This run uses the IHP SG13G2 PDK with a modified .lib file. The gates' delay, capacitance and power values were changed, so the results differ from those of the original IHP SG13G2. The other PDK files (.lef, .gds, wire RC) are unchanged.

===== config.mk =====
export PLATFORM = ihp-sg13g2
export DESIGN_NAME = stream_mux_nto1
export DESIGN_NICKNAME = d
export VERILOG_FILES = /design/src/rtl/stream_mux_nto1.sv
export SDC_FILE = /design/constraint.sdc
export NUM_CORES = 1
export LEC_CHECK = 0
export ABC_AREA = 1
export BUFFER_PORTS_ARGS = -buffer_cell sg13g2_buf_2
export CAP_MARGIN = 25
export CORE_MARGIN = 22
export CORE_UTILIZATION = 55
export DETAILED_ROUTE_END_ITERATION = 6
export HOLD_SLACK_MARGIN = 0.08
export LIB_FILES = /design/modified/sg13g2_stdcell_typ_1p20V_25C.lib
export PLACE_DENSITY = 0.87
export SYNTH_ARGS = -nofsm -noshare
export SYNTH_HDL_FRONTEND = slang
export SYNTH_HIERARCHICAL = 1
export SYNTH_SLANG_ARGS = --single-unit

===== constraint.sdc =====
create_clock -name clk -period 2.1 [get_ports clk]
set_input_delay 0.21 -clock clk [delete_from_list [all_inputs] [get_ports clk]]
set_output_delay 0.21 -clock clk [all_outputs]
set_load 0.1 [all_outputs]

===== src/rtl/stream_mux_nto1.sv =====
// N-channel valid/ready stream multiplexer with a one-entry registered output
// stage, external-select or round-robin arbitration, and a saturating beat counter.

module stream_mux_nto1_lane #(
  parameter int WIDTH = 8,
  parameter int SELW  = 2,
  parameter int IDX   = 0
) (
  input  logic             i_load_en,
  input  logic             i_any,
  input  logic [SELW-1:0]  i_chosen,
  input  logic [WIDTH-1:0] i_data,
  output logic             o_grant,
  output logic [WIDTH-1:0] o_data
);
  localparam logic [SELW-1:0] MY_IDX = SELW'(IDX);

  assign o_grant = i_load_en && i_any && (i_chosen == MY_IDX);
  // AND-OR mux leg: only the granted lane contributes to the OR tree.
  assign o_data  = o_grant ? i_data : '0;
endmodule

module stream_mux_nto1 #(
  parameter int N_CH  = 4,
  parameter int WIDTH = 8,
  parameter int MODE  = 0,
  parameter int SELW  = $clog2(N_CH)
) (
  input  logic                  clk,
  input  logic                  rst,
  input  logic [N_CH*WIDTH-1:0] in_data,
  input  logic [N_CH-1:0]       in_valid,
  output logic [N_CH-1:0]       in_ready,
  input  logic [SELW-1:0]       sel,
  output logic [WIDTH-1:0]      out_data,
  output logic                  out_valid,
  input  logic                  out_ready,
  output logic [SELW-1:0]       out_ch,
  output logic [15:0]           xfer_cnt
);
  localparam logic [SELW:0] NCH_W = (SELW+1)'(N_CH);

  logic                        r_valid;
  logic [WIDTH-1:0]            r_data;
  logic [SELW-1:0]             r_ch;
  logic [15:0]                 r_cnt;

  logic                        w_load_en;
  logic                        w_any;
  logic [SELW-1:0]             w_chosen;
  logic [N_CH-1:0]             w_grant;
  logic [N_CH-1:0][WIDTH-1:0]  w_lane_data;
  logic [WIDTH-1:0]            w_mux_data;
  logic                        w_xfer;

  assign w_load_en = !r_valid || out_ready;

  generate
    if (MODE == 0) begin : g_sel
      assign w_chosen = sel;
      assign w_any    = ({1'b0, sel} < NCH_W);
    end else begin : g_rr
      logic [SELW-1:0]   r_last;
      logic [SELW:0]     w_base;
      logic [2*N_CH-1:0] w_dbl;
      logic [N_CH-1:0]   w_rot;
      logic              w_rr_any;
      logic [SELW:0]     w_rr_off;
      logic [SELW:0]     w_sum;
      logic              w_unused_sel;

      assign w_unused_sel = ^sel;

      // Rotate valids so bit 0 is the channel just after the last grant.
      assign w_base = {1'b0, r_last} + (SELW+1)'(1);
      assign w_dbl  = {in_valid, in_valid};
      assign w_rot  = N_CH'(w_dbl >> w_base);

      always_comb begin
        w_rr_any = 1'b0;
        w_rr_off = '0;
        for (int k = N_CH-1; k >= 0; k--) begin
          if (w_rot[k]) begin
            w_rr_any = 1'b1;
            w_rr_off = (SELW+1)'(k);
          end
        end
        w_sum = w_base + w_rr_off;
        if (w_sum >= NCH_W) w_sum = w_sum - NCH_W;
      end

      assign w_chosen = w_sum[SELW-1:0];
      assign w_any    = w_rr_any;

      always_ff @(posedge clk or posedge rst) begin
        if (rst)         r_last <= SELW'(N_CH-1);
        else if (w_xfer) r_last <= w_chosen;
      end
    end
  endgenerate

  generate
    for (genvar i = 0; i < N_CH; i++) begin : g_lane
      stream_mux_nto1_lane #(
        .WIDTH (WIDTH),
        .SELW  (SELW),
        .IDX   (i)
      ) u_lane (
        .i_load_en (w_load_en),
        .i_any     (w_any),
        .i_chosen  (w_chosen),
        .i_data    (in_data[i*WIDTH +: WIDTH]),
        .o_grant   (w_grant[i]),
        .o_data    (w_lane_data[i])
      );
    end
  endgenerate

  always_comb begin
    w_mux_data = '0;
    for (int i = 0; i < N_CH; i++) w_mux_data = w_mux_data | w_lane_data[i];
  end

  assign w_xfer   = |(w_grant & in_valid);
  assign in_ready = rst ? '0 : w_grant;

  always_ff @(posedge clk or posedge rst) begin
    if (rst) begin
      r_valid <= 1'b0;
      r_data  <= '0;
      r_ch    <= '0;
      r_cnt   <= '0;
    end else if (w_xfer) begin
      r_valid <= 1'b1;
      r_data  <= w_mux_data;
      r_ch    <= w_chosen;
      if (r_cnt != 16'hFFFF) r_cnt <= r_cnt + 16'd1;
    end else if (out_ready) begin
      r_valid <= 1'b0;
    end
  end

  assign out_valid = r_valid;
  assign out_data  = r_data;
  assign out_ch    = r_ch;
  assign xfer_cnt  = r_cnt;
endmodule


===== ihp-sg13g2_excerpts/config.mk =====
# From ihp-sg13g2/config.mk (excerpt)
# The design's config.mk overrides what is set with ?=.
export DONT_USE_CELLS += \
sg13g2_lgcp_1 \
sg13g2_sighold \
sg13g2_slgcp_1 \
sg13g2_dfrbp_2
export IO_PLACER_V ?= Metal2
export IO_PLACER_H ?= Metal3
export MIN_ROUTING_LAYER    ?= Metal2
export MAX_ROUTING_LAYER    ?= Metal5

===== ihp-sg13g2_excerpts/tech.lef =====
# From ihp-sg13g2/lef/sg13g2_tech.lef (excerpt)
LAYER Metal1
  TYPE ROUTING ;
  DIRECTION HORIZONTAL ;
  PITCH 0.42 ;
  WIDTH 0.16 ;
END Metal1
LAYER Metal2
  TYPE ROUTING ;
  DIRECTION VERTICAL ;
  PITCH 0.48 ;
  WIDTH 0.20 ;
END Metal2
LAYER Metal3
  TYPE ROUTING ;
  DIRECTION HORIZONTAL ;
  PITCH 0.42 ;
  WIDTH 0.20 ;
END Metal3
LAYER Metal4
  TYPE ROUTING ;
  DIRECTION VERTICAL ;
  PITCH 0.48 ;
  WIDTH 0.20 ;
END Metal4
LAYER Metal5
  TYPE ROUTING ;
  DIRECTION HORIZONTAL ;
  PITCH 0.42 ;
  WIDTH 0.20 ;
END Metal5
# From ihp-sg13g2/lef/sg13g2_stdcell.lef (excerpt)
SITE CoreSite
  CLASS CORE ;
  SIZE 0.48 BY 3.78 ;
END CoreSite

===== ihp-sg13g2_excerpts/setRC.tcl =====
# From ihp-sg13g2/setRC.tcl (excerpt)
# Resistance in kohm and capacitance in pF, per um of wire. Final timing uses extracted values instead.
set_layer_rc -layer Metal2 -resistance 2.53519E-03 -capacitance 1.69121E-04
set_layer_rc -layer Metal3 -resistance 1.54329E-03 -capacitance 1.82832E-04
set_layer_rc -layer Metal4 -resistance 6.31424E-04 -capacitance 1.66454E-04
set_layer_rc -layer Metal5 -resistance 6.84051E-04 -capacitance 8.57431E-05
set_wire_rc -signal -resistance 2.07259E-03 -capacitance 1.73072E-04
set_wire_rc -clock -resistance 2.48603E-03 -capacitance 1.44812E-04

===== ihp-sg13g2_excerpts/modified/cells.lib =====
/* modified .lib: these are not the original PDK's values */
/* Excerpt of the modified library that the flow read. It holds, for a selection of cell families,
   the type with the most total area after synthesis of the first run. Some cells of the worst setup
   path after synthesis of the first run are included. Some of that path's arcs have their delay
   table, with only the index points near the path's slews and loads. Further tables are examples,
   with their first few index points only. Everything else is left out. */
/* /design/modified/sg13g2_stdcell_typ_1p20V_25C.lib (modified) */
library (sg13g2_stdcell_typ_1p20V_25C) {
  delay_model : table_lookup;
  capacitive_load_unit (1,pf);
  leakage_power_unit : "1pW";
  time_unit : "1ns";
  voltage_unit : "1V";
  input_threshold_pct_fall : 50;
  input_threshold_pct_rise : 50;
  nom_voltage : 1.2;
  output_threshold_pct_fall : 50;
  output_threshold_pct_rise : 50;
  slew_lower_threshold_pct_fall : 20;
  slew_lower_threshold_pct_rise : 20;
  slew_upper_threshold_pct_fall : 80;
  slew_upper_threshold_pct_rise : 80;
  power_lut_template (POWER_7x7ds1) {
    variable_1 : input_transition_time;
    variable_2 : total_output_net_capacitance;
  }
  lu_table_template (TIMING_DELAY_7x7ds1) {
    variable_1 : input_net_transition;
    variable_2 : total_output_net_capacitance;
  }
  power_lut_template (passive_POWER_7x1ds1) {
    variable_1 : input_transition_time;
  }
  cell (sg13g2_a21oi_1) {
    area : 9.072;
    cell_leakage_power : 96.1607;
    pin (Y) {
      direction : "output";
      function : "!((A1*A2)+B1)";
      max_capacitance : 0.3;
      timing () {
        related_pin : "A1";
        timing_sense : negative_unate;
        timing_type : combinational;
        cell_rise (TIMING_DELAY_7x7ds1) {
          index_1 ("0.0186, 0.0966, 0.174");
          index_2 ("0.001, 0.0234");
          values ( \
            "0.0342444, 0.130453", \
            "0.0530329, 0.154148", \
            "0.0633177, 0.17407" \
          );
        }
      }
    }
    pin (A1) {
      direction : "input";
      capacitance : 0.00229058;
    }
    pin (A2) {
      direction : "input";
      capacitance : 0.00231761;
    }
    pin (B1) {
      direction : "input";
      capacitance : 0.0021875;
    }
  }
  cell (sg13g2_buf_4) {
    area : 14.5152;
    pin (X) {
      direction : "output";
      function : "A";
      max_capacitance : 1.2;
      timing () {
        related_pin : "A";
        timing_sense : positive_unate;
        timing_type : combinational;
        cell_fall (TIMING_DELAY_7x7ds1) {
          index_1 ("0.0186, 0.0966, 0.174");
          index_2 ("0.001, 0.0936");
          values ( \
            "0.069938, 0.141844", \
            "0.111827, 0.184862", \
            "0.139468, 0.21484" \
          );
        }
      }
    }
    pin (A) {
      direction : "input";
      capacitance : 0.00429449;
    }
  }
  cell (sg13g2_buf_8) {
    area : 23.5872;
    cell_leakage_power : 692.69;
    pin (X) {
      direction : "output";
      function : "A";
      max_capacitance : 2.4;
    }
    pin (A) {
      direction : "input";
      capacitance : 0.0099363;
    }
  }
  cell (sg13g2_dfrbpq_1) {
    area : 48.9888;
    cell_leakage_power : 387.992;
    pin (Q) {
      direction : "output";
      function : "IQ";
      max_capacitance : 0.3;
      timing () {
        related_pin : "CLK";
        timing_sense : non_unate;
        timing_type : rising_edge;
        cell_rise (TIMING_DELAY_7x7ds1) {
          index_1 ("0.0186, 0.0966, 0.174");
          index_2 ("0.108, 0.18");
          values ( \
            "0.438033, 0.629243", \
            "0.474496, 0.665828", \
            "0.498966, 0.690222" \
          );
        }
      }
    }
    pin (CLK) {
      direction : "input";
      capacitance : 0.00216035;
      internal_power () {
        rise_power (passive_POWER_7x1ds1) {
          index_1 ("0.0186, 0.0966");
          values ( \
            "0.0101631, 0.00980766" \
          );
        }
      }
    }
    pin (D) {
      direction : "input";
      capacitance : 0.0011073;
    }
    pin (RESET_B) {
      direction : "input";
      capacitance : 0.00396759;
    }
    ff (IQ,IQN) {
      clear : "RESET_B'";
      clocked_on : "CLK";
      next_state : "D";
    }
  }
  cell (sg13g2_inv_1) {
    area : 5.4432;
    cell_leakage_power : 49.7725;
    pin (Y) {
      direction : "output";
      function : "!(A)";
      max_capacitance : 0.3;
      timing () {
        related_pin : "A";
        timing_sense : negative_unate;
        timing_type : combinational;
        cell_rise (TIMING_DELAY_7x7ds1) {
          index_1 ("0.0186, 0.0966");
          index_2 ("0.001, 0.0234");
          values ( \
            "0.0199478, 0.08235", \
            "0.0386384, 0.123558" \
          );
        }
      }
      internal_power () {
        related_pin : "A";
        rise_power (POWER_7x7ds1) {
          index_1 ("0.0186, 0.0966");
          index_2 ("0.001, 0.0234");
          values ( \
            "0.00209535, 0.00269449", \
            "0.00209473, 0.00236097" \
          );
        }
      }
    }
    pin (A) {
      direction : "input";
      capacitance : 0.0030395;
    }
  }
  cell (sg13g2_mux2_1) {
    area : 18.144;
    cell_leakage_power : 128.096;
    pin (X) {
      direction : "output";
      function : "(!S*A0)+(S*A1)";
      max_capacitance : 0.3;
      timing () {
        related_pin : "A0";
        timing_sense : positive_unate;
        timing_type : combinational;
        cell_rise (TIMING_DELAY_7x7ds1) {
          index_1 ("0.0186, 0.0966, 0.174");
          index_2 ("0.001, 0.0234, 0.039");
          values ( \
            "0.0715415, 0.135491, 0.175688", \
            "0.103701, 0.167952, 0.208236", \
            "0.125585, 0.190644, 0.231058" \
          );
        }
      }
    }
    pin (A0) {
      direction : "input";
      capacitance : 0.00305861;
    }
    pin (A1) {
      direction : "input";
      capacitance : 0.00317307;
    }
    pin (S) {
      direction : "input";
      capacitance : 0.00555534;
    }
  }
  cell (sg13g2_nand2_1) {
    area : 7.2576;
    cell_leakage_power : 54.4346;
    pin (Y) {
      direction : "output";
      function : "!(A*B)";
      max_capacitance : 0.3;
    }
    pin (A) {
      direction : "input";
      capacitance : 0.00239532;
    }
    pin (B) {
      direction : "input";
      capacitance : 0.00247184;
    }
  }
  cell (sg13g2_nand2_2) {
    area : 10.8864;
    pin (Y) {
      direction : "output";
      function : "!(A*B)";
      max_capacitance : 0.6;
      timing () {
        related_pin : "A";
        timing_sense : negative_unate;
        timing_type : combinational;
        cell_fall (TIMING_DELAY_7x7ds1) {
          index_1 ("0.0186, 0.0966, 0.174, 0.3294, 0.6408");
          index_2 ("0.001, 0.0468");
          values ( \
            "0.0233176, 0.107929", \
            "0.0408779, 0.142703", \
            "0.0507859, 0.172908", \
            "0.0641218, 0.22043", \
            "0.0834464, 0.291254" \
          );
        }
      }
    }
    pin (A) {
      direction : "input";
      capacitance : 0.00464104;
    }
    pin (B) {
      direction : "input";
      capacitance : 0.0047419;
    }
  }
  cell (sg13g2_nor3_1) {
    area : 9.072;
    cell_leakage_power : 49.4437;
    pin (Y) {
      direction : "output";
      function : "!(A+B+C)";
      max_capacitance : 0.3;
      internal_power () {
        related_pin : "C";
        rise_power (POWER_7x7ds1) {
          index_1 ("0.0186, 0.0966, 0.174");
          index_2 ("0.001, 0.0234, 0.039");
          values ( \
            "0.00330499, 0.00366853, 0.00366138", \
            "0.00315479, 0.00342985, 0.00344663", \
            "0.00328582, 0.0033678, 0.00338523" \
          );
        }
      }
    }
    pin (A) {
      direction : "input";
      capacitance : 0.00231845;
    }
    pin (B) {
      direction : "input";
      capacitance : 0.00232714;
    }
    pin (C) {
      direction : "input";
      capacitance : 0.00223205;
    }
  }
  cell (sg13g2_nor3_2) {
    area : 16.3296;
    pin (Y) {
      direction : "output";
      function : "!(A+B+C)";
      max_capacitance : 0.6;
      timing () {
        related_pin : "C";
        timing_sense : negative_unate;
        timing_type : combinational;
        cell_rise (TIMING_DELAY_7x7ds1) {
          index_1 ("0.0186, 0.0966, 0.174");
          index_2 ("0.001, 0.0468");
          values ( \
            "0.0324085, 0.177468", \
            "0.0486692, 0.197987", \
            "0.0586538, 0.219414" \
          );
        }
      }
    }
    pin (A) {
      direction : "input";
      capacitance : 0.00443496;
    }
    pin (B) {
      direction : "input";
      capacitance : 0.00442889;
    }
    pin (C) {
      direction : "input";
      capacitance : 0.00429032;
    }
  }
  cell (sg13g2_o21ai_1) {
    area : 9.072;
    cell_leakage_power : 102.578;
    pin (Y) {
      direction : "output";
      function : "!((A1+A2)*B1)";
      max_capacitance : 0.3;
      timing () {
        related_pin : "A1";
        timing_sense : negative_unate;
        timing_type : combinational;
        cell_rise (TIMING_DELAY_7x7ds1) {
          index_1 ("0.0186, 0.0966");
          index_2 ("0.001, 0.0234, 0.039");
          values ( \
            "0.0581521, 0.194555, 0.287956", \
            "0.082953, 0.222748, 0.316395" \
          );
        }
      }
    }
    pin (A1) {
      direction : "input";
      capacitance : 0.00293325;
    }
    pin (A2) {
      direction : "input";
      capacitance : 0.00290632;
    }
    pin (B1) {
      direction : "input";
      capacitance : 0.00279238;
    }
  }
  cell (sg13g2_or2_1) {
    area : 9.072;
    cell_leakage_power : 79.2775;
    pin (X) {
      direction : "output";
      function : "(A+B)";
      max_capacitance : 0.3;
      timing () {
        related_pin : "A";
        timing_sense : positive_unate;
        timing_type : combinational;
        cell_rise (TIMING_DELAY_7x7ds1) {
          index_1 ("0.0186, 0.0966, 0.174");
          index_2 ("0.001, 0.0234, 0.039");
          values ( \
            "0.0349474, 0.0758514, 0.10278", \
            "0.0579888, 0.0992174, 0.126179", \
            "0.0728481, 0.114616, 0.141552" \
          );
        }
      }
    }
    pin (A) {
      direction : "input";
      capacitance : 0.0021725;
    }
    pin (B) {
      direction : "input";
      capacitance : 0.00202147;
    }
  }
  cell (sg13g2_tiehi) {
    area : 7.2576;
    cell_leakage_power : 37.743;
    pin (L_HI) {
      direction : "output";
      function : "1";
    }
  }
  cell (sg13g2_xnor2_1) {
    area : 14.5152;
    cell_leakage_power : 181.133;
    pin (Y) {
      direction : "output";
      function : "!(A^B)";
      max_capacitance : 0.3;
      timing () {
        related_pin : "A";
        timing_sense : non_unate;
        timing_type : combinational;
        cell_rise (TIMING_DELAY_7x7ds1) {
          index_1 ("0.0186, 0.0966, 0.174");
          index_2 ("0.001, 0.0234");
          values ( \
            "0.042429, 0.145404", \
            "0.0639115, 0.170495", \
            "0.0772568, 0.192166" \
          );
        }
      }
    }
    pin (A) {
      direction : "input";
      capacitance : 0.00590288;
    }
    pin (B) {
      direction : "input";
      capacitance : 0.00534273;
    }
  }
}

# results with the modified .lib
* Word level (Yosys, flattened, before mapping)
Index checks and enable logic that the tools add are counted.
** Word-level totals
- Bits of input ports :: 41
- Register bits :: 27
- Word-level logic and storage cells :: 30
** Operators by class
- Muxes and demuxes :: 7
- Bitwise gates (word level) :: 4
- Add/sub/neg operators :: 1
- Eq/ne operators :: 4
- Reduce and logical (&&, ||, !) cells :: 10
** Operators with widths (number)
- 2-to-1 mux 8 bit :: 4
- bitwise OR 8 bit :: 3
- adder 16 x 1 -> 16 bit, second input constant :: 1
- != test 16 bit, second input constant :: 1
- AND 4 bit :: 1
- equality test 2 bit, second input constant :: 2
- logical AND 1 bit :: 4
- 2-to-1 mux 4 bit :: 1
- OR reduction 4 bit :: 1
- equality test 2 x 1 -> 1 bit, second input constant :: 1
- zero test 2 bit :: 1
- 2-to-1 mux 1 bit :: 2
- AND reduction 2 bit :: 1
- nonzero test 2 bit :: 1
- zero test 1 bit :: 1
- logical OR 1 bit :: 1

* Logic depth before layout (Yosys ltp)
Gate-level depths: netlist of the first run.
- Word-level depth :: 7
- Gate-level depth with buffers :: 12

* Modules after synthesis
Netlist of the first run, hierarchy kept.
** By module, submodules not included
- stream_mux_nto1 :: cells an instance 166, times used 1, area an instance 2563.7 um^2, seq. area each 1322.7 um^2
- stream_mux_nto1_lane (g_lane[1].u_lane ...) :: cells an instance 20, times used 2, area an instance 152.4 um^2, seq. area each 0.0 um^2
- stream_mux_nto1_lane (g_lane[0].u_lane) :: cells an instance 20, times used 1, area an instance 228.6 um^2, seq. area each 0.0 um^2
- stream_mux_nto1_lane (g_lane[3].u_lane) :: cells an instance 19, times used 1, area an instance 145.2 um^2, seq. area each 0.0 um^2

* Worst setup path before layout of the first run
Ideal clock, no wire load.
- Kind :: reg2reg
- Start point :: register r_cnt[0], in the netlist xfer_cnt[0]
- End point :: register r_cnt[0], in the netlist xfer_cnt[0]
- Period minus slack after synthesis :: 1528 ps
- Arrival :: 1417 ps
- Setup slack :: 572 ps
- Stages on the path, launching flop included :: 13
- Cells stage by stage :: dfrbpq_1 > nand2_2 > nor3_2 > nand3_1 > nor3_2 > nand3_1 > nor3_2 > nand2_2 > nor3_2 > nor2b_2 > buf_4 > nor2_1 > nor2_1
** Between the ends
- Cells in the longest elaborated chain, start to end :: 2
- Elaborated cells between the ends (all ways) :: 3
** Ends and longest elaborated chain
- start: declaration :: RTL line 46 : logic [15:0] r_cnt;
- start signal: assignment :: RTL line 137 : if (r_cnt != 16'hFFFF) r_cnt <= r_cnt + 16'd1;
- parallel branches: the longest is 2 deep, another holds adder 16 x 1 -> 16 bit
Parallel ways; which one is timed is not known.
A chain may end at the register's enable or synchronous reset.

* Worst setup path in the final report of the first run
- Start point :: register r_cnt[0], in the netlist xfer_cnt[0]
- End point :: register r_cnt[9], in the netlist xfer_cnt[9]
Same word-level chain as after synthesis.

* Cells and area after synthesis of the first run, for the excerpt's cell types
** Instances and area
- dfrbpq_1 :: number 27, total area 1322.7 um^2
- nor3_1 :: number 40, total area 362.9 um^2
- inv_1 :: number 48, total area 261.3 um^2
- nor3_2 :: number 12, total area 196.0 um^2
- o21ai_1 :: number 13, total area 117.9 um^2
- nand2_1 :: number 14, total area 101.6 um^2
- nand2_2 :: number 9, total area 98.0 um^2
- xnor2_1 :: number 5, total area 72.6 um^2
- buf_8 :: number 2, total area 47.2 um^2
- mux2_1 :: number 2, total area 36.3 um^2
- a21oi_1 :: number 2, total area 18.1 um^2
- buf_4 :: number 1, total area 14.5 um^2
- or2_1 :: number 1, total area 9.1 um^2
- tiehi :: number 1, total area 7.3 um^2
- types not in the excerpt (11) :: number 68, total area 577.0 um^2
- all cells :: number 245, total area 3242.3 um^2

* Worst setup path after synthesis of the first run, arc by arc
Ideal clock, no wire load.
** Start of the path
- Kind :: reg2reg
- Clock arrival at the launching flip-flop :: 0.0000 ns
** Arcs
- dfrbpq_1 :: timing arc CLK -> Q, edge in and out rise -> rise, slew at the input 0.0000 ns, output load 0.1162 pF, cell delay 0.4512 ns, output arrival 0.4512 ns
- nand2_2 :: timing arc A -> Y, edge in and out rise -> fall, slew at the input 0.4564 ns, output load 0.0122 pF, cell delay 0.1154 ns, output arrival 0.5666 ns
- nor3_2 :: timing arc C -> Y, edge in and out fall -> rise, slew at the input 0.0930 ns, output load 0.0125 pF, cell delay 0.0853 ns, output arrival 0.6520 ns
- nand3_1 :: timing arc A -> Y, edge in and out rise -> fall, slew at the input 0.0858 ns, output load 0.0139 pF, cell delay 0.1263 ns, output arrival 0.7782 ns
- nor3_2 :: timing arc C -> Y, edge in and out fall -> rise, slew at the input 0.1592 ns, output load 0.0150 pF, cell delay 0.1054 ns, output arrival 0.8836 ns
- nand3_1 :: timing arc A -> Y, edge in and out rise -> fall, slew at the input 0.1023 ns, output load 0.0095 pF, cell delay 0.1067 ns, output arrival 0.9903 ns
- nor3_2 :: timing arc C -> Y, edge in and out fall -> rise, slew at the input 0.1312 ns, output load 0.0070 pF, cell delay 0.0734 ns, output arrival 1.0637 ns
- nand2_2 :: timing arc A -> Y, edge in and out rise -> fall, slew at the input 0.0676 ns, output load 0.0042 pF, cell delay 0.0409 ns, output arrival 1.1046 ns
- nor3_2 :: timing arc C -> Y, edge in and out fall -> rise, slew at the input 0.0613 ns, output load 0.0238 pF, cell delay 0.1146 ns, output arrival 1.2193 ns
- nor2b_2 :: timing arc A -> Y, edge in and out rise -> fall, slew at the input 0.1298 ns, output load 0.0129 pF, cell delay 0.0476 ns, output arrival 1.2668 ns
- buf_4 :: timing arc A -> X, edge in and out fall -> fall, slew at the input 0.0332 ns, output load 0.0219 pF, cell delay 0.0941 ns, output arrival 1.3609 ns
- nor2_1 :: timing arc B -> Y, edge in and out fall -> rise, slew at the input 0.0359 ns, output load 0.0023 pF, cell delay 0.0339 ns, output arrival 1.3948 ns
- nor2_1 :: timing arc B -> Y, edge in and out rise -> fall, slew at the input 0.0537 ns, output load 0.0011 pF, cell delay 0.0223 ns, output arrival 1.4171 ns
** At the end point
- Arrival :: 1.4171 ns
- Data required time :: 1.9886 ns
- Setup slack :: 0.5716 ns

# results with the modified .lib
==> out/results.ini, run 1 <==
[run_status]
status = finished, final reports clean

[timing]
max_freq_mhz = 661
tns_ps = 0
finalHoldViolations = 0
clock_skew_ps = 2.55
max-slew-margin-rel = 0.899
slew_violations = 0
rsz0062_at_grt = false
fanout_violations = 0
worstMarginPinSlew_ps = 253
post-route-period-util = 0.721
hold_slack_ps = 225
setup_viol = 0
finalCriticalPeriod_ps = 1510

[synthesis]
avgSynthCellArea_um2 = 13.2
synth-xor-area-share = 0.0358
yosys-top-cells-count = 48 x inv_1, 40 x nor3_1, 38 x nor2_1
synthCells = 245
synthMostInstantiatedCell = inv_1
synthSimpleGateAreaFrac = 0.388
synth.distinct_cells = 25
yosysTopAreaCell = dfrbpq_1
yosys-top-cells-area = dfrbpq_1 41%, nor3_1 11%, nor2_1 8.5%
synth_compound_area_frac = 0.0420
muxShareOfSynthArea = 0.0112
yosysSeqAreaShare = 0.408
synth_top_cell_area_share = 0.408
ys_ff_latch = 27
synth_area_um2 = 3240
synth_comb_area_leader = simple AND/OR/NAND/NOR gates
yosysWarnings = 7
synth-main-ff-cell = dfrbpq_1

[pwr]
p_sw_mw = 0.949
vdd_drop_max_mv = 3.43
p_sw_frac = 0.431
power_frac_seq = 0.416
totalPowerFinal_mw = 2.20
clock_power_share = 0.096
combPwrFrac = 0.488
p_int_mw = 1.25
leakagePower_nw = 90.8
p_per_area_nw_per_um2 = 546

[drt]
post_drt_wl_per_cell_um = 20.9
drc_errors = 0
ant_nets = 0
finalWirelength_um = 7040
drt-initial-drc-count = 56
avgViaCountPerCell = 5.25
vias = 1765
firstDrtPassIters = 4

[setup_path]
crit_slowest_cell = dfrbpq_1
path_buf_inv = 1
worstSetupPathType = reg -> reg
crit_top_cell = nor3_2
crit_path_cell_trace = nand2_2 -> nor3_2 -> nand3_1 -> nor3_2 -> nand3_1 -> nor3_2 -> nand2_2 -> nor3_2 -> nor2b_2 -> buf_1 -> nor2_1 -> nor2_1
r2r-start = xfer_cnt[0]
crit_start = xfer_cnt[0]
crit_family = simple AND/OR/NAND/NOR gates
cpPeakStageDelay_ps = 230
critPathRequiredTime_ps = 2210
cp_max_fo = 8
startpoint_type = flop
end_kind = flop
critPathArrivalTime_ps = 1630

[floorplan]
rows = 20
dieHeight_um = 121
die_area_um2 = 14600
die_w_um = 121
tap_cells = 0
initial_core_util = 0.562
io_pins = 72
coreArea_um2 = 5770

[global_routing]
grt_antenna_before_repair = 0
use_metal3 = 0.110
grt-ovfl-total = 0
grt_max_degree = 9
grt_pass1_vias = 1816
use_metal4 = 0
grtUsagemetal2 = 0.175
grt.busiest_layer = Metal2
groute.usage.overall = 0.0692
grt_pass1_wl_um = 11200

[clocking]
insertion_delay_ps = 220
cts_tree = done
root_buffer = buf_4
cts_setup_buffers = 0
cts_hold_buffers = 0
cts_buffers = 5
cts_resized = 0
path_clk_slew_ps = 50
cts_sinks = 27
htree_num_levels = 2
clk_path_buf_depth = 2

[placed_design]
routabilityCongestion = 0.585
port_buffers = 71
place_hpwl_um = 5950

[layout]
area_growth_pct = 24.3
drive_gt1_frac = 0.304
nFillCells = 308
antennaDiodeCount = 0
nets = 378

[hold_path]
min_from = sel[1]
hold_class = in -> reg

[job]
cap_violations = 0

cell type report:
class	instances	area [µm²]	share of cell area
tie cells	4	29.0	0.00720
repair buffers	89	777	0.193
multi-input cells	160	1550	0.384
inverters	50	276	0.0684
flip-flops and latches	27	1320	0.328
clock buffers	6	79.8	0.0198
layout by cell type, fill, tap and decap left out, drive strengths merged, types with 3 or more instances in the layout:
| master | synthesis | final |
|---|---|---|
| nor2 | 39 | 39 |
| xnor2 | 5 | 5 |
| dfrbpq | 27 | 27 |
| o21ai | 13 | 13 |
| nor3 | 52 | 52 |
| xor2 | 3 | 3 |
| buf | 7 | 95 |
| nor2b | 7 | 7 |
| nand2 | 23 | 23 |
| tiehi | 1 | 4 |
| nor4 | 9 | 9 |
| inv | 50 | 50 |
worst paths after layout:
check | end | slack (ps) | cells after the start
setup / recovery | xfer_cnt[9] | 590 | 12
hold reg to reg | out_data[4] | 270 | 2
min in group asynchronous | out_data[6] | 320 | 2
max in group asynchronous | xfer_cnt[8] | 1320 | 4
hold / removal | out_ch[1] | 220 | 2
setup reg to reg | xfer_cnt[9] | 590 | 12
worst register-to-register path: stages, from the launching register on:
cell and delay [ps]:
dfrbpq_1 230, nand2_2 70, nor3_2 100, nand3_1 160, nor3_2 120, nand3_1 140
nor3_2 80, nand2_2 50, nor3_2 130, nor2b_2 80, buf_1 160, nor2_1 50
nor2_1 30
power groups by stage:
stage               logic [mW]  clock network (mW)  registers [mW]
floorplan                0.299                   0            1.44
global placement          1.06                   0           0.916
detailed placement        1.08                   0           0.923
CTS                       1.08               0.215           0.917
global route              1.14               0.233           0.931
finish                    1.07               0.212           0.914
through the flow:
step	cell area (µm²)	setup slack, ps	std cells	util
2_1_floorplan	3260	572	248	-
3_3_place_gp	3950	662	330	0.685
3_5_place_dp	3950	603	330	0.685
4_1_cts	4030	594	336	0.698
5_1_grt	4030	397	336	0.698
6_report	4030	587	336	0.698
registers in the layout, indices dropped and copies added (netlist names):
register and count:
out_ch 2, out_data 8, out_valid 1, xfer_cnt 16
logic make-up (layout without fill, tap and decap cells):
group,count (synthesis),after routing
AO/OA/AOI/OAI,15,15
multiplexers,2,2
flip-flops,27,27
XOR/XNOR,8,8
other,1,4
AND/OR/NAND/NOR,135,135
buffers and inverters,57,145
routing by layer:
layer   part of all wire  wire [µm]
Metal2              0.53       3740
Metal3              0.45       3170
Metal4             0.018        126
Metal5                 0          0
Power figures use the tool's default switching activity.
==> run 2, diff against run 1 <==
Settings changed: CORE_UTILIZATION 55 to 51, PLACE_DENSITY 0.87 to 0.81.
Clock period 2.1 ns to 1.4 ns, I/O delays scaled along.
# results with the modified .lib
==> run 2 against run 1 <==
Against the previous run:
- sequential power up 51%
- critical path depth decreased by 1
- register-to-register slack lost 500 ps
- combinational power increased by 51%
- clock power is 61% higher
- clock skew up 3.6 ps
- critical path type unchanged
==> out/results.ini, run 2 (same netlist as run 1, synthesis figures left out) <==
[run_status]
status = finished, final reports clean  ; unchanged

[hold_path]
hold_class = in -> reg  ; unchanged
worstHoldPathCells = 2  ; unchanged

[floorplan]
rows = 20  ; unchanged
io_pins = 72  ; unchanged
initial_core_util = 0.542  ; was 0.562
dieHeight_um = 124  ; was 121 µm
coreArea_um2 = 5990  ; was 5770 µm²
die_w_um = 124  ; was 121 µm
die_area_um2 = 15300  ; was 14600 µm²
tap_cells = 0  ; unchanged

[drt]
drt-initial-drc-count = 117  ; was 56
vias = 1802  ; was 1765
firstDrtPassIters = 4  ; unchanged
finalWirelength_um = 7090  ; was 7040 µm
avgViaCountPerCell = 5.25  ; about the same
drc_errors = 0  ; unchanged
post_drt_wl_per_cell_um = 20.7  ; was 20.9 µm
ant_nets = 0  ; unchanged

[global_routing]
groute.usage.overall = 0.0636  ; was 0.0692
grt_antenna_before_repair = 0  ; unchanged
grt_pass1_vias = 1825  ; was 1816
grt-ovfl-total = 0  ; unchanged
grt_pass1_wl_um = 11100  ; was 11200 µm
grt_max_degree = 9  ; unchanged

[timing]
worstMarginPinSlew_ps = 252  ; was 253 ps
post-route-period-util = 0.939  ; was 0.721
setup_viol = 0  ; unchanged
finalHoldViolations = 0  ; unchanged
finalCriticalPeriod_ps = 1310  ; was 1510 ps
slew_violations = 0  ; unchanged
clock_skew_ps = 6.19  ; was 2.55 ps
tns_ps = 0  ; unchanged
layout_setup_ws_ps = 86.0  ; was 587 ps
fanout_violations = 0  ; unchanged
max-slew-margin-rel = 0.899  ; about the same
max_freq_mhz = 761  ; was 661 MHz

[placed_design]
preCtsSetupSlack_ps = 45.6  ; was 603 ps
routabilityCongestion = 0.584  ; was 0.585
port_buffers = 71  ; unchanged
dpl_cell_area_um2 = 3980  ; was 3950 µm²
place_hpwl_um = 6020  ; was 5950 µm
place_inst = 332  ; was 330

[pwr]
clock_power_share = 0.102  ; was 0.096
p_sw_mw = 1.43  ; was 0.949 mW
p_sw_frac = 0.426  ; was 0.431
p_per_area_nw_per_um2 = 815  ; was 546 nW/µm²
vdd_drop_max_mv = 6.94  ; was 3.43 mV
leakagePower_nw = 96.2  ; was 90.8 nW
power_frac_seq = 0.413  ; was 0.416
combPwrFrac = 0.485  ; was 0.488
p_int_mw = 1.92  ; was 1.25 mW

[setup_path]
startpoint_type = flop  ; unchanged
crit_top_cell = nor3_2  ; unchanged
crit_slowest_cell = dfrbpq_2  ; was dfrbpq_1
cpPeakStageDelay_ps = 210  ; was 230 ps
cp_max_fo = 8  ; unchanged
end_kind = flop  ; unchanged
crit_path_cell_trace = nand2_2 -> nor3_2 -> nand3_1 -> nor3_2 -> nand3_1 -> nor3_2 -> nand2_2 -> nor3_2 -> buf_2 -> nor3_1 -> nor2_1  ; was nand2_2 -> nor3_2 -> nand3_1 -> nor3_2 -> nand3_1 -> nor3_2 -> nand2_2 -> nor3_2 -> nor2b_2 -> buf_1 -> nor2_1 -> nor2_1
r2r_cells = 11  ; was 12
critPathArrivalTime_ps = 1420  ; was 1630 ps
worstSetupPathType = reg -> reg  ; unchanged
critPathRequiredTime_ps = 1510  ; was 2210 ps

[layout]
stdcell_area_um2 = 4110  ; was 4030 µm²
instances_no_fill = 343  ; was 336
nets = 383  ; was 378
drive_gt1_frac = 0.329  ; was 0.304
final_cell_mix = 75 x buf_2, 48 x inv_1, 40 x nor3_1  ; was 72 x buf_2, 48 x inv_1, 40 x nor3_1
area_growth_pct = 26.7  ; was 24.3%
antennaDiodeCount = 0  ; unchanged
final_common_cell = buf_2  ; unchanged
largest_register_ffs = 16  ; unchanged

[clocking]
htree_num_levels = 2  ; unchanged
insertion_delay_ps = 220  ; about the same
cts_buffers = 5  ; unchanged
root_buffer = buf_4  ; unchanged
cts_hold_buffers = 0  ; unchanged
path_clk_slew_ps = 50  ; about the same
cts_tree = done  ; unchanged
cts_sinks = 27  ; unchanged
clk_path_buf_depth = 2  ; unchanged

[job]
cap_violations = 0  ; unchanged

-- run 2: cell type report --
class                   instances  area [µm²]
fillers                       328        1880
multi-input cells             160        1550
flip-flops and latches         27        1330
repair buffers                 94         826
inverters                      50         276
clock buffers                   8        94.3
tie cells                       4        29.0
-- run 2: worst max-delay path, delay by kind of cell, from the launching register on --
kind / cells / cell delay (ps)
buffers and inverters: 1 / 170
flip-flops: 1 / 210
AND/OR/NAND/NOR: 10 / 810
-- run 2: through the flow --
step | power (mW) | hold WS [ps] | utilization
5_1_grt | 3.51 | 137 | 0.686
4_1_cts | 3.37 | 141 | 0.681
2_1_floorplan | 2.62 | 261 | -
3_5_place_dp | 3.02 | 255 | 0.665
3_3_place_gp | 3.00 | 253 | 0.665
6_report | 3.35 | 146 | 0.686
-- run 2: worst paths after layout --
| check | start | to | slack, ps |
|---|---|---|---|
| worst max-delay path | xfer_cnt[1] | xfer_cnt[1] | 90 |
| worst min-delay path | sel[1] | out_ch[1] | 150 |
| worst max register to register | xfer_cnt[1] | xfer_cnt[1] | 90 |
| worst min register to register | out_data[0] | out_data[0] | 270 |
| max in group asynchronous | rst | xfer_cnt[2] | 860 |
| min in group asynchronous | rst | xfer_cnt[13] | 260 |
-- run 2: timing repair --
action / in CTS / in global routing
resized for setup: 0 / 3
setup endpoints to repair: 0 / 8
setup buffers: 0 / 3
-- run 2: metal layers --
metal | wire, µm | global-route usage | vias up
Metal1 | - | - | 993
Metal2 | 3500 | 0.149 | 772
Metal3 | 3400 | 0.110 | 37
Metal4 | 186 | 0 | 0
Metal5 | 0 | 0 | -
-- run 2: power by group through the flow --
stage,Clock [mW],Sequential (mW),Combinational (mW)
detailed placement,0,1.40,1.63
finish,0.341,1.38,1.62
global placement,0,1.39,1.61
CTS,0.352,1.39,1.63
floorplan,0,2.17,0.445
global route,0.383,1.41,1.72
==> run 3, diff against run 2 <==
Settings changed: CORE_UTILIZATION 51 to 46, PLACE_DENSITY 0.81 to 0.77, SETUP_SLACK_MARGIN from default to 0.1.
Clock period 1.4 ns to 1.1 ns, I/O delays scaled along.
# results with the modified .lib
==> run 3 against run 2 <==
Against the previous run:
- the run now ends with negative setup slack unresolved
- first-iteration DRC count fell by 11%
- highest routed layer unchanged
- non-clock buffer count rose by 43
- sequential share of layout area fell by 5.2 points
- clock skew fell by 0.54 ps
- via count rose by 14%
- total power rose by 40%
==> out/results.ini, run 3 (same netlist as run 1, synthesis figures left out) <==
[hold_path]
hold_class = in -> reg  ; unchanged

[timing]
slew_violations = 0  ; unchanged
finalCriticalPeriod_ps = 1230  ; was 1310 ps
rsz0062_at_grt = true
worstMarginPinSlew_ps = 256  ; was 252 ps
hold_slack_ps = 108  ; was 146 ps
layout_setup_ws_ps = -135  ; was 86.0 ps
tns_ps = -1740  ; was 0 ps
max-slew-margin-rel = 0.898  ; was 0.899
fanout_violations = 0  ; unchanged
clock_skew_ps = 5.65  ; was 6.19 ps
max_freq_mhz = 810  ; was 761 MHz
post-route-period-util = 1.12  ; was 0.939
setup_viol = 15  ; was 0
finalHoldViolations = 0  ; unchanged

[layout]
final_cell_mix = 72 x buf_2, 50 x buf_1, 44 x inv_1  ; was 75 x buf_2, 48 x inv_1, 40 x nor3_1
drive_gt1_frac = 0.435  ; was 0.329
largest_register_ffs = 16  ; unchanged
nFillCells = 336  ; was 328
final_common_cell = buf_2  ; unchanged
antennaDiodeCount = 0  ; unchanged
area_growth_pct = 50.8  ; was 26.7%
nets = 426  ; was 383

[clocking]
clk_path_buf_depth = 2  ; unchanged
cts_hold_buffers = 0  ; unchanged
cts_sinks = 27  ; unchanged
cts_tree = done  ; unchanged
cts_buffers = 5  ; unchanged
path_clk_slew_ps = 50  ; about the same
htree_num_levels = 2  ; unchanged
root_buffer = buf_4  ; unchanged
insertion_delay_ps = 220  ; about the same

[pwr]
leakagePower_nw = 121  ; was 96.2 nW
vdd_drop_max_mv = 6.34  ; was 6.94 mV
p_sw_frac = 0.421  ; was 0.426
p_per_area_nw_per_um2 = 960  ; was 815 nW/µm²
clock_power_share = 0.094  ; was 0.102
combPwrFrac = 0.530  ; was 0.485
power_frac_seq = 0.375  ; was 0.413
p_int_mw = 2.72  ; was 1.92 mW
p_sw_mw = 1.98  ; was 1.43 mW

[setup_path]
startpoint_type = flop  ; unchanged
path_buf_inv = 2  ; was 1
crit_slowest_cell = dfrbpq_2  ; unchanged
crit_path_cell_trace = inv_4 -> nor3_2 -> nand3_1 -> nor3_2 -> nand3_1 -> nor3_2 -> nand2_2 -> nor3_2 -> nor2b_2 -> buf_2 -> nor2_2 -> nor2_2  ; was nand2_2 -> nor3_2 -> nand3_1 -> nor3_2 -> nand3_1 -> nor3_2 -> nand2_2 -> nor3_2 -> buf_2 -> nor3_1 -> nor2_1
cpPeakStageDelay_ps = 200  ; was 210 ps
crit_top_cell = nor3_2  ; unchanged
critPathRequiredTime_ps = 1210  ; was 1510 ps
cp_max_fo = 6  ; was 8
end_kind = flop  ; unchanged
critPathArrivalTime_ps = 1350  ; was 1420 ps
crit_family = simple AND/OR/NAND/NOR gates  ; unchanged
worstSetupPathType = reg -> reg  ; unchanged

[drt]
drc_errors = 0  ; unchanged
avgViaCountPerCell = 5.32  ; was 5.25
drt-initial-drc-count = 104  ; was 117
post_drt_wl_per_cell_um = 22.3  ; was 20.7 µm
vias = 2055  ; was 1802
firstDrtPassIters = 4  ; unchanged
finalWirelength_um = 8610  ; was 7090 µm
ant_nets = 0  ; unchanged

[global_routing]
grt_max_degree = 9  ; unchanged
grt_pass1_wl_um = 12800  ; was 11100 µm
grt-ovfl-total = 0  ; unchanged
grt_pass1_vias = 1945  ; was 1825
grt_antenna_before_repair = 0  ; unchanged
groute.usage.overall = 0.0707  ; was 0.0636

[floorplan]
coreArea_um2 = 6950  ; was 5990 µm²
die_area_um2 = 16400  ; was 15300 µm²
die_w_um = 128  ; was 124 µm
tap_cells = 0  ; unchanged
rows = 22  ; was 20
initial_core_util = 0.467  ; was 0.542
io_pins = 72  ; unchanged
dieHeight_um = 128  ; was 124 µm

[run_status]
violations = negative setup slack
status = complete, but fails checks  ; was finished, final reports clean

[placed_design]
routabilityCongestion = 0.564  ; was 0.584
preCtsSetupSlack_ps = -85.0  ; was 45.6 ps
port_buffers = 71  ; unchanged
place_hpwl_um = 6470  ; was 6020 µm

[job]
cap_violations = 0  ; unchanged

run 3: cell types whose count changed in the layout (fill, tap and decap cells not counted), sizes merged:
cell	change
buf	+43
run 3: path summary, 6_finish.rpt:
check	from	end	slack (ps)	depth (start not counted)
hold / removal	out_ready	out_valid	110	3
max in group asynchronous	rst	xfer_cnt[6]	560	3
setup / recovery	xfer_cnt[2]	xfer_cnt[9]	-130	12
hold reg to reg	out_data[1]	out_data[1]	270	2
setup reg to reg	xfer_cnt[2]	xfer_cnt[9]	-130	12
min in group asynchronous	rst	out_data[0]	230	2
run 3: per-layer routing:
metal   GRT usage  vias to the layer above  wire length [µm]
Metal5          0                        -                 0
Metal4    0.00324                        0               554
Metal3      0.102                       88              3490
Metal2      0.190                      887              4570
Metal1          -                     1080                 -
run 3: power by group through the flow:
| stage | sequential [mW] | clock [mW] | combinational (mW) |
|---|---|---|---|
| global route | 1.79 | 0.490 | 2.61 |
| CTS | 1.75 | 0.456 | 2.39 |
| global placement | 1.75 | 0 | 2.21 |
| floorplan | 2.77 | 0 | 0.627 |
| finish | 1.76 | 0.444 | 2.49 |
| detailed placement | 1.76 | 0 | 2.25 |
run 3: timing repair:
item                       CTS  global route
setup endpoints to repair   31            31
pin swaps                   13             9
setup buffers               23             5
resized for setup           31            22
run 3: cell type report:
class                      count  area (µm²)  area share
tie                            4        29.0     0.00594
clock buffer                   8        94.3      0.0193
inverter                      50         287      0.0586
timing repair buffer         137        1420       0.290
multi-input combinational    160        1730       0.353
sequential                    27        1340       0.273
run 3: worst min-delay path, cell delays in order:
cell and delay [ps]:
buf_2 60, nand2b_2 90, nand2_1 40
run 3: stage by stage:
stage	instance area [µm²]	utilization	total power [mW]	instances
detailed placement	4270	0.615	4.01	350
global route	4890	0.704	4.89	386
finish	4890	0.704	4.70	386
CTS	4730	0.681	4.60	381
global placement	4270	0.615	3.96	350
floorplan	3430	-	3.40	248
